[src/rtl/alu_sequencer.sv]
// alu_sequencer: steps one 8085-style ALU instruction through operand fetch, execute and compare restore.
// Optional feature macro ALU_SEQ_CMP_EN: enables CMP/CPI, with saved A reloaded after the compare.
module alu_sequencer (
   input  logic       clk,
   input  logic       rst_n,
   input  logic       start,
   input  logic [7:0] instr,
   input  logic [7:0] imm,
   output logic       busy,
   output logic       done,
   output logic       err,
   output logic [2:0] reg_addr,
   input  logic [7:0] reg_data,
   output logic       mem_req,
   input  logic       mem_ready,
   input  logic [7:0] mem_data,
   input  logic [7:0] a_in,
   input  logic [3:0] flags_in,
   output logic [7:0] bus_out,
   output logic       bus_en,
   output logic       load_a,
   output logic       load_tmp,
   output logic       alu_commit,
   output logic [3:0] op,
   output logic       cin
);

`ifdef ALU_SEQ_CMP_EN
   typedef enum logic [2:0] {IDLE, OPND, MEM, EXEC, RESTORE, DONE} state_t;
`else
   typedef enum logic [2:0] {IDLE, OPND, MEM, EXEC, DONE} state_t;
`endif

   state_t     state;
   logic [7:0] imm_q;
   logic [7:0] saved_a;
   logic [3:0] op_q;
   logic       carry_q;
   logic       src_imm_q;
`ifdef ALU_SEQ_CMP_EN
   logic       cmp_q;
`endif

   logic       is_rm, is_imm, is_unary, is_cmp, dec_legal, dec_carry;
   logic [3:0] dec_op;

   // Only the carry flag feeds the sequencer; S, Z and P pass straight through the ALU.
   logic unused_flags;
   assign unused_flags = &{1'b0, flags_in[3:1]};

   always_comb begin
      is_rm     = (instr[7:6] == 2'b10);
      is_imm    = (instr[7:6] == 2'b11) && (instr[2:0] == 3'b110);
      is_cmp    = (is_rm || is_imm) && (instr[5:3] == 3'b111);
      dec_carry = (is_rm || is_imm) && ((instr[5:3] == 3'b001) || (instr[5:3] == 3'b011));
      is_unary  = 1'b1;
      dec_op    = 4'b0000;
      case (instr[5:3])
         3'b000, 3'b001: dec_op = 4'b0000;
         3'b100:         dec_op = 4'b0010;
         3'b101:         dec_op = 4'b0100;
         3'b110:         dec_op = 4'b0011;
         default:        dec_op = 4'b0001;
      endcase
      case (instr)
         8'h3C:   dec_op = 4'b0110;
         8'h3D:   dec_op = 4'b0111;
         8'h2F:   dec_op = 4'b0101;
         8'h17:   begin dec_op = 4'b1000; dec_carry = 1'b1; end
         8'h1F:   begin dec_op = 4'b1001; dec_carry = 1'b1; end
         default: is_unary = 1'b0;
      endcase
      dec_legal = is_rm || is_imm || is_unary;
`ifndef ALU_SEQ_CMP_EN
      if (is_cmp) dec_legal = 1'b0;
`endif
   end

   always_ff @(posedge clk) begin
      if (!rst_n) begin
         state      <= IDLE;
         imm_q      <= 8'h00;
         saved_a    <= 8'h00;
         op_q       <= 4'b0000;
         carry_q    <= 1'b0;
         src_imm_q  <= 1'b0;
`ifdef ALU_SEQ_CMP_EN
         cmp_q      <= 1'b0;
`endif
         reg_addr   <= 3'b000;
         busy       <= 1'b0;
         done       <= 1'b0;
         err        <= 1'b0;
         mem_req    <= 1'b0;
         load_a     <= 1'b0;
         alu_commit <= 1'b0;
         op         <= 4'b0000;
      end else begin
         done       <= 1'b0;
         err        <= 1'b0;
         load_a     <= 1'b0;
         alu_commit <= 1'b0;
         op         <= 4'b0000;
         case (state)
            IDLE: if (start) begin
               imm_q     <= imm;
               saved_a   <= a_in;
               reg_addr  <= instr[2:0];
               op_q      <= dec_op;
               carry_q   <= dec_carry;
               src_imm_q <= is_imm;
`ifdef ALU_SEQ_CMP_EN
               cmp_q     <= is_cmp;
`endif
               busy      <= 1'b1;
               if (!dec_legal) begin
                  state <= DONE;
                  done  <= 1'b1;
                  err   <= 1'b1;
               end else if (is_unary) begin
                  state      <= EXEC;
                  alu_commit <= 1'b1;
                  op         <= dec_op;
               end else if (is_rm && (instr[2:0] == 3'b110)) begin
                  state   <= MEM;
                  mem_req <= 1'b1;
               end else begin
                  state <= OPND;
               end
            end
            OPND: begin
               state      <= EXEC;
               alu_commit <= 1'b1;
               op         <= op_q;
            end
            MEM: if (mem_ready) begin
               mem_req    <= 1'b0;
               state      <= EXEC;
               alu_commit <= 1'b1;
               op         <= op_q;
            end
            EXEC: begin
`ifdef ALU_SEQ_CMP_EN
               if (cmp_q) begin
                  state  <= RESTORE;
                  load_a <= 1'b1;
               end else begin
                  state <= DONE;
                  done  <= 1'b1;
               end
`else
               state <= DONE;
               done  <= 1'b1;
`endif
            end
`ifdef ALU_SEQ_CMP_EN
            RESTORE: begin
               state <= DONE;
               done  <= 1'b1;
            end
`endif
            DONE: begin
               state <= IDLE;
               busy  <= 1'b0;
            end
            default: state <= IDLE;
         endcase
      end
   end

   // Bus and load_tmp follow the live operand so a memory word can be taken the cycle it arrives.
   always_comb begin
      bus_out  = 8'h00;
      bus_en   = 1'b0;
      load_tmp = 1'b0;
      cin      = 1'b0;
      case (state)
         OPND: begin
            bus_en   = 1'b1;
            load_tmp = 1'b1;
            bus_out  = src_imm_q ? imm_q : ((reg_addr == 3'b111) ? saved_a : reg_data);
         end
         MEM: if (mem_ready) begin
            bus_en   = 1'b1;
            load_tmp = 1'b1;
            bus_out  = mem_data;
         end
         EXEC: cin = carry_q & flags_in[0];
`ifdef ALU_SEQ_CMP_EN
         RESTORE: begin
            bus_en  = 1'b1;
            bus_out = saved_a;
         end
`endif
         default: ;
      endcase
   end

endmodule

[config.mk]
export PLATFORM = ihp-sg13g2
export DESIGN_NAME = alu_sequencer
export DESIGN_NICKNAME = d
export VERILOG_FILES = /design/src/rtl/alu_sequencer.sv
export SDC_FILE = /design/constraint.sdc
export NUM_CORES = 1
export LEC_CHECK = 0
export BUFFER_PORTS_ARGS = -buffer_cell sg13g2_buf_1
export CAP_MARGIN = 10
export CORE_AREA = 18 18 98 179
export CTS_CLUSTER_SIZE = 4
export DETAILED_ROUTE_END_ITERATION = 12
export DIE_AREA = 0 0 116 197
export GPL_ROUTABILITY_DRIVEN = 1
export PLACE_DENSITY = 0.61
export SLEW_MARGIN = 5
export SYNTH_ARGS = -nofsm -noshare
export SYNTH_HDL_FRONTEND = slang
export SYNTH_SLANG_ARGS = --single-unit
[constraint.sdc]
create_clock -name clk -period 1.3 [get_ports clk]
set_input_delay 0 -clock clk [delete_from_list [all_inputs] [get_ports clk]]
set_output_delay 0 -clock clk [all_outputs]
set_load 0.005 [all_outputs]
==> results of run 1 <==
==> worst max-delay path: stages (launching register included) <==
cell,delay (ns)
dfrbpq_1,0.21
nor2_2,0.15
and2_1,0.20
buf_8,0.12
buf_1,0.16
nand2_1,0.10
a21oi_1,0.08
==> through the flow <==
stage | instance area [um2] | std cells
6_report | 4855 | 375
2_1_floorplan | 3934 | 280
4_1_cts | 4832 | 373
5_1_grt | 4855 | 375
3_5_place_dp | 4458 | 352
3_3_place_gp | 4458 | 352
==> flip-flops by register name, indices dropped and copies added (netlist names) <==
name        flops
done            1
op_q            4
alu_commit      1
src_imm_q       1
reg_addr        3
err             1
saved_a         8
mem_req         1
state           3
op              4
imm_q           8
carry_q         1
busy            1
==> per-layer routing <==
| metal | up-vias | track usage | wire length (um) |
|---|---|---|---|
| Metal1 | 1082 | - | - |
| Metal2 | 868 | 0.1594 | 5061 |
| Metal3 | 46 | 0.07057 | 3267 |
| Metal4 | 0 | 0 | 340 |
| Metal5 | - | 0 | 0 |
==> where the power goes <==
| group | switching (mW) | internal (mW) | total [mW] |
|---|---|---|---|
| combinational | 0.198 | 0.150 | 0.348 |
| sequential | 0.0253 | 1.64 | 1.67 |
| clock | 0.318 | 0.514 | 0.833 |
==> cell type report <==
| type | count | share of cell area |
|---|---|---|
| tie cells | 38 | 0.05680 |
| inverters | 8 | 0.008969 |
| clock inverters | 3 | 0.003363 |
| multi-input cells | 183 | 0.3442 |
| repair buffers | 97 | 0.1697 |
| clock buffers | 9 | 0.04372 |
| flip-flops and latches | 37 | 0.3733 |
==> what timing repair did <==
action,in CTS,in global routing
hold buffers,8,1
setup buffers,1,1
pin swaps,1,0
setup endpoints to repair,8,6
cloned,0,0
hold endpoints to repair,8,1
==> cells by family after synthesis <==
family,share of synthesized area
AND/OR/NAND/NOR,0.2540
other,0.003953
buffers and inverters,0.04743
multiplexers,0.03953
flip-flops,0.4936
AO/OA/AOI/OAI,0.1615
==> path summary, 6_finish.rpt <==
kind	start	endpoint	slack [ns]	cells after the start
worst max-delay path	state[0]$_SDFFE_PN0P_	saved_a[1]$_SDFFE_PN0P_	0.16	6
worst min-delay path	imm[5]	imm_q[5]$_SDFFE_PN0P_	0.007	3
worst max register to register	state[0]$_SDFFE_PN0P_	saved_a[1]$_SDFFE_PN0P_	0.16	6
worst min register to register	imm_q[0]$_SDFFE_PN0P_	imm_q[0]$_SDFFE_PN0P_	0.30	2
==> cell usage in the layout (no fill, tap or decap), types with 7 or more instances in the layout <==
| cell type | count |
|---|---|
| nand3_1 | 10 |
| inv_1 | 11 |
| tiehi | 37 |
| buf_1 | 84 |
| dlygate4sd3_1 | 9 |
| nand2b_1 | 12 |
| a21oi_1 | 36 |
| mux2_1 | 8 |
| o21ai_1 | 20 |
| nor2_1 | 10 |
| nand2_1 | 57 |
| nor3_1 | 7 |
| dfrbpq_1 | 37 |
| buf_8 | 10 |
==> impl_metrics.yaml, run 1 <==
run_status:
  outcome: "finished clean"
synthesis:
  synth_common_cells: "nand2_1 (57), dfrbpq_1 (37), a21oi_1 (36), o21ai_1 (20), nand2b_1 (12)"
  avgSynthCellArea_um2: 15.05
  synthFlopType: "dfrbpq_1"
  yosysMostFrequentCell: "nand2_1"
  netlist-cell-type-count: 29
  ys_ff_latch: 37
  ys_warn_count: 1
  yosysTopAreaCell: "dfrbpq_1"
  syn_area_um2: 3672
  yosysSeqAreaShare: 0.4936
  netlist_top_cells_area: "dfrbpq_1 (49%), nand2_1 (11%), a21oi_1 (8.9%), o21ai_1 (4.9%), mux2_1 (4.0%)"
  netlist.area_leader.share: 0.4936
  postSynthCellCount: 244
detailed_routing:
  route.detailed.drc: 0
  firstDrtPassIters: 4
  drt_iter0_drc: 104
  antenna_left: 0
  viasPerCell: 5.323
  post_drt_wl_per_cell_um: 23.12
  vias: 1996
  routed_wl_mm: 8.669
cells_and_area:
  n_fill_cell: 863
  syn_to_final_growth_pct: 32.21
  post-route-util: 0.3838
  n_antenna_cell: 0
  seq_area_um2: 1813
  final_nets: 422
  drive_gt1_frac: 0.04267
  multiInputGateArea_um2: 1671
global_route:
  grtUsageTotal: 0.05447
  grt_pass1_vias: 2014
  grt_start_max_net_pins: 9
  antenna_found_initial: 0
  grt_pass1_wl_mm: 13.30
  overflow: 0
sta:
  final-setup-viol-count: 0
  clock_skew_ns: 0.003812
  final_hold_viol_count: 0
  fin_crit_sh: 0.8753
  tns_ns: 0
  setup_slack_ns: 0.1621
  fin_hold_ws_ns: 0.006616
  max_freq_mhz: 878.8
  rsz0062_at_grt: "false"
  period_minus_slack_ns: 1.138
  slew_violations: 0
  tightest_slew_ns: 0.2732
  slew_headroom: 0.8911
  fanout_violations: 0
floorplanning:
  die_w_um: 116
  dieArea_um2: 22850
  rows: 42
  coreArea_um2: 12650
  ios: 72
  die_y_um: 197
  start_util: 0.2903
  tap_cells: 0
clock_tree:
  clock_latency_ns: 0.18
  cts_root_buffer: "buf_8"
  path_clk_slew_ns: 0.03
  cts.path.max_buffers: 2
  h-tree-depth: 3
  cts_tree: "built"
  cts_resized: 0
  numCtsBuffers: 9
  cts_sinks: 37
place:
  dp_slack_ns: 0.1638
  place_congestion: 0.5120
  dp_hpwl_mm: 7.099
  port_buffers: 67
critical_path:
  cp_data_arrival_time_ns: 1.18
  critical_path.startpoint_type: "flip-flop"
  critical_path_class: "flip-flop to flip-flop"
  cp_max_fo: 8
  cp-end-kind: "flip-flop"
  cp.required_ns: 1.34
power:
  p_leak_nw: 497.1
  power.total_mw: 2.851
  power.density_nw_per_um2: 587.2
  vdd_drop_max_mv: 5.097
min_path:
  hold_class: "primary input to flip-flop"
job:
  cap_violations: 0
Note: power is estimated with default switching activity, not from simulation.
==> run 2, diff against run 1 <==
Settings changed: REMOVE_ABC_BUFFERS set to 1.
==> impl_metrics.yaml, run 2 (synthesized netlist as in run 1, its figures left out) <==
run_status:
  outcome: "finished clean"
cells_and_area:
  n_antenna_cell: 0
  final_cell_mix: "buf_1 (84), nand2_1 (57), dfrbpq_1 (37), tiehi (37), a21oi_1 (36)"
  n_fill_cell: 872
  syn_to_final_growth_pct: 33.05
  seq_area_um2: 1813
  final_nets: 425
  final_common_cell: "buf_1"
  multiInputGateArea_um2: 1671
  reg_top3: "imm_q (8), saved_a (8)"
  drive_gt1_frac: 0.03968
power:
  power.density_nw_per_um2: 578.5
  p_leak_nw: 493.7
  vdd_drop_max_mv: 3.202
  power.total_mw: 2.827
clock_tree:
  clock_latency_ns: 0.17
  cts.path.max_buffers: 2
  path_clk_slew_ns: 0.03
  numCtsBuffers: 9
  cts_sinks: 37
  cts_tree: "built"
  cts_root_buffer: "buf_8"
  h-tree-depth: 3
sta:
  final_hold_viol_count: 0
  slew_violations: 0
  fin_crit_sh: 0.8952
  max_freq_mhz: 859.3
  fanout_violations: 0
  rsz0062_at_grt: "false"
  tns_ns: 0
  clock_skew_ns: 0.002119
  final-setup-viol-count: 0
  fin_hold_ws_ns: 0.01080
  period_minus_slack_ns: 1.164
  slew_headroom: 0.8613
  tightest_slew_ns: 0.3478
critical_path:
  r2r_slack_ns: 0.17
  reg2regPathDepth: 4
  critical_path_class: "flip-flop to output pin"
  cp.required_ns: 1.30
  crit_top_cell: "buf_1"
  cp_slowest_stage_delay_ns: 0.34
  critPathTopFamily: "compound AO/OA/AOI/OAI gates"
  crit_slowest_cell: "o21ai_1"
  regToRegEndpoint: "op[0]$_SDFF_PN0_"
  worstPathCellList: "nand3b_1, o21ai_1, buf_1, buf_1"
  cp_data_arrival_time_ns: 1.16
  critical_path.startpoint_type: "flip-flop"
  cp-end-kind: "output pin"
  r2r_start: "state[0]$_SDFFE_PN0P_"
  path_buf_inv: 2
  cp_max_fo: 6
floorplanning:
  coreArea_um2: 12650
  die_w_um: 116
  ios: 72
  start_util: 0.2903
  tap_cells: 0
  die_y_um: 197
  dieArea_um2: 22850
  rows: 42
detailed_routing:
  antenna_left: 0
  dr_wl_metal3_mm: 3.036
  metal2_length_mm: 5.288
  viasPerCell: 5.159
  routed_wl_mm: 8.408
  vias: 1950
  wl_metal4_um: 83
  drt_iter0_drc: 103
  firstDrtPassIters: 4
  route.detailed.drc: 0
  post_drt_wl_per_cell_um: 22.24
place:
  place_congestion: 0.5122
  dp_hpwl_mm: 6.952
  port_buffers: 67
job:
  cap_violations: 0
global_route:
  grt_pass1_wl_mm: 13.31
  grt_pass1_vias: 1934
  antenna_found_initial: 0
  overflow: 0
  grt_start_max_net_pins: 9
  grtUsageTotal: 0.05389
min_path:
  min-delay-start: "imm[2]"
  hold_class: "primary input to flip-flop"
  whs_path_depth: 3
  min_to: "imm_q[2]$_SDFFE_PN0P_"
[run 2: cell types whose count changed in the layout (fill, tap and decap cells not counted), sizes merged]
cell and delta:
dlygate4sd3 +4, buf -1
[run 2: power by group]
| group | total [mW] | internal (mW) | switching, mW |
|---|---|---|---|
| combinational | 0.339 | 0.145 | 0.195 |
| sequential | 1.67 | 1.65 | 0.0247 |
| clock | 0.817 | 0.514 | 0.303 |
| total | 2.83 | 2.30 | 0.522 |
[run 2: worst register-to-register path, stage by stage, from the launching register on]
cell and delay (ns):
dfrbpq_1 0.22, nand3b_1 0.20, o21ai_1 0.34, a22oi_1 0.15, a21oi_1 0.09
[run 2: how the worst max path moves through the flow]
stage                     depth (start not counted)  slack [ns]                startpoint                to
after floorplan                                   5        0.16     state[2]$_SDFFE_PN0P_  op[0]$_SDFF_PN0_
after global placement                            5        0.15  reg_addr[1]$_SDFFE_PN0P_        bus_out[0]
after detailed placement                          5        0.13  reg_addr[1]$_SDFFE_PN0P_        bus_out[0]
after CTS                                         4        0.15     state[0]$_SDFFE_PN0P_            bus_en
after global routing                              4        0.01     state[0]$_SDFFE_PN0P_            bus_en
final                                             4        0.14     state[0]$_SDFFE_PN0P_            bus_en
[run 2: stage by stage]
stage,instance area [um2],utilization,setup WS (ns),std cells
finish,4886,0.3863,0.1362,378
CTS,4886,0.3863,0.1539,378
global placement,4424,0.3497,0.1493,351
floorplan,3803,-,0.1585,266
detailed placement,4424,0.3497,0.1269,351
global route,4886,0.3863,0.01369,378
[run 2: what timing repair did]
| item | 4_1_cts | 5_1_grt |
|---|---|---|
| hold endpoints to repair | 13 | 0 |
| setup buffers | 2 | 0 |
| hold buffers | 13 | 0 |
| setup endpoints to repair | 8 | 0 |
| gates resized for setup | 0 | 0 |
[run 2: metal layers]
layer,global-route usage,share of wire,vias to the layer above
Metal5,0,0,-
Metal4,0,0.0099,0
Metal3,0.06471,0.36,21
Metal2,0.1646,0.63,838
Metal1,-,-,1091
[run 2: cell type report]
class,instances,area share
clock buffer,9,0.04345
clock inverter,3,0.003342
inverter,8,0.008912
multi-input combinational,183,0.3420
sequential,37,0.3710
tie,38,0.05644
timing repair buffer,100,0.1749
==> run 3, diff against run 2 <==
Settings changed: CORE_AREA 18 18 98 179 to 18 18 83 150, DIE_AREA 0 0 116 197 to 0 0 101 168, PLACE_DENSITY 0.61 to 0.82, SETUP_SLACK_MARGIN set to 0.2.
==> impl_metrics.yaml, run 3 (synthesized netlist as in run 1, its figures left out) <==
sta:
  period_minus_slack_ns: 1.131
  fin_crit_sh: 0.8697
  rsz0062_at_grt: "true"
  setup_slack_ns: 0.1694
  tightest_slew_ns: 0.2134
  slew_violations: 0
  slew_headroom: 0.9149
  final_hold_viol_count: 0
  final-setup-viol-count: 0
  max_freq_mhz: 884.5
  clock_skew_ns: 0.003807
  fanout_violations: 0
  tns_ns: 0
global_route:
  grt_start_max_net_pins: 9
  overflow: 0
  grt_pass1_wl_mm: 13.16
  grtUsageTotal: 0.07019
  antenna_found_initial: 0
  grt_pass1_vias: 2041
critical_path:
  path_buf_inv: 6
  cp_slowest_stage_delay_ns: 0.20
  cp-end-kind: "flip-flop"
  crit_slowest_cell: "dfrbpq_2"
  reg2regPathDepth: 8
  crit_top_cell: "buf_1"
  critPathLaunch: "state[0]$_SDFFE_PN0P_"
  r2r_slack_ns: 0.17
  critical_path.startpoint_type: "flip-flop"
  cp-endpoint: "state[0]$_SDFFE_PN0P_"
  r2r_start: "state[0]$_SDFFE_PN0P_"
  cp_max_fo: 5
  worstPathCellList: "nand3b_1, buf_1, buf_1, buf_1, buf_1, buf_1, buf_2, a221oi_1"
  cp_data_arrival_time_ns: 1.20
  critPathTopFamily: "buffers and inverters"
  regToRegEndpoint: "state[0]$_SDFFE_PN0P_"
  critical_path_class: "flip-flop to flip-flop"
  cp.required_ns: 1.37
  cp.depth: 8
run_status:
  outcome: "finished clean"
clock_tree:
  h-tree-depth: 3
  clock_latency_ns: 0.22
  cts.path.max_buffers: 2
  path_clk_slew_ns: 0.04
  cts_root_buffer: "buf_4"
  cts_tree: "built"
  cts_sinks: 37
  numCtsBuffers: 9
floorplanning:
  die_y_um: 168
  dieArea_um2: 16970
  coreArea_um2: 8266
  start_util: 0.4442
  tap_cells: 0
  die_w_um: 101
  rows: 34
  ios: 72
detailed_routing:
  routed_wl_mm: 8.469
  route.detailed.drc: 0
  drt_iter0_drc: 123
  viasPerCell: 5.198
  firstDrtPassIters: 4
  antenna_left: 0
  post_drt_wl_per_cell_um: 21.23
  vias: 2074
place:
  dp_slack_ns: 0.1527
  place_congestion: 0.5015
  dp_hpwl_mm: 6.502
  port_buffers: 67
cells_and_area:
  drive_gt1_frac: 0.08271
  n_fill_cell: 441
  final_cell_mix: "buf_1 (92), nand2_1 (56), tiehi (37)"
  syn_to_final_growth_pct: 38.54
  reg_top3: "imm_q (8), saved_a (8)"
  final_common_cell: "buf_1"
  post-route-util: 0.6155
  n_antenna_cell: 0
  final_nets: 446
power:
  vdd_drop_max_mv: 7.302
  power.density_nw_per_um2: 507.2
  power.total_mw: 2.580
  p_leak_nw: 225.3
job:
  cap_violations: 0
min_path:
  hold_class: "primary input to flip-flop"
## run 3: cell types whose count changed in the layout (fill, tap and decap cells not counted), moves of 4 or more
cell	previous run	this run
buf_4	1	11
dlygate4sd3_1	13	19
dfrbpq_2	0	6
dfrbpq_1	37	31
buf_2	2	6
buf_8	9	2
buf_1	84	92
## run 3: routing by layer
| layer | track usage | wire length [um] | vias up |
|---|---|---|---|
| Metal2 | 0.2206 | 5423 | 902 |
| Metal1 | - | - | 1127 |
| Metal3 | 0.08084 | 2788 | 45 |
| Metal4 | 0 | 257 | 0 |
| Metal5 | 0 | 0 | - |
## run 3: worst min path at each step
stage / startpoint / endpoint / slack [ns] / cells past startpoint
global route: instr[6] / src_imm_q$_SDFFE_PN0P_ / 0.02 / 3
CTS: start / busy$_SDFFE_PN0P_ / 0.02 / 3
global placement: a_in[7] / saved_a[7]$_SDFFE_PN0P_ / 0.17 / 3
floorplan: flags_in[0] / cin / 0.06 / 2
detailed placement: imm[6] / imm_q[6]$_SDFFE_PN0P_ / 0.17 / 3
finish: instr[0] / reg_addr[0]$_SDFFE_PN0P_ / 0.02 / 3
## run 3: power breakdown
part           internal, mW  total (mW)  switching [mW]
Clock                 0.260       0.517           0.256
Sequential             1.64        1.67          0.0282
Combinational         0.183       0.391           0.208
Total                  2.09        2.58           0.492
## run 3: per-stage QoR
stage               area [um2]  cells  hold slack (ns)
finish                    5088    399          0.01757
global route              5088    399          0.02337
CTS                       4937    388          0.02326
detailed placement        4420    351           0.1709
global placement          4420    351           0.1666
floorplan                 3803    266          0.05936
## run 3: area by class of cell
type | count | area [um2] | area share
inverter | 8 | 43.55 | 0.008559
timing repair buffer | 121 | 1109 | 0.2179
sequential | 37 | 1823 | 0.3584
clock buffer | 9 | 130.6 | 0.02568
multi-input combinational | 183 | 1689 | 0.3320
tie | 38 | 275.8 | 0.05421
clock inverter | 3 | 16.33 | 0.003210
## run 3: tightest hold or removal path, cell delays in order
cell	delay (ns)
buf_1	0.10
nand2_1	0.05
a21oi_1	0.05
## run 3: timing repair
item,CTS,global route
gates resized for setup,3,19
setup endpoints to repair,18,41
endpoints found under the hold margin,19,0
pin swaps,2,5
hold buffers,19,0
setup buffers,6,11
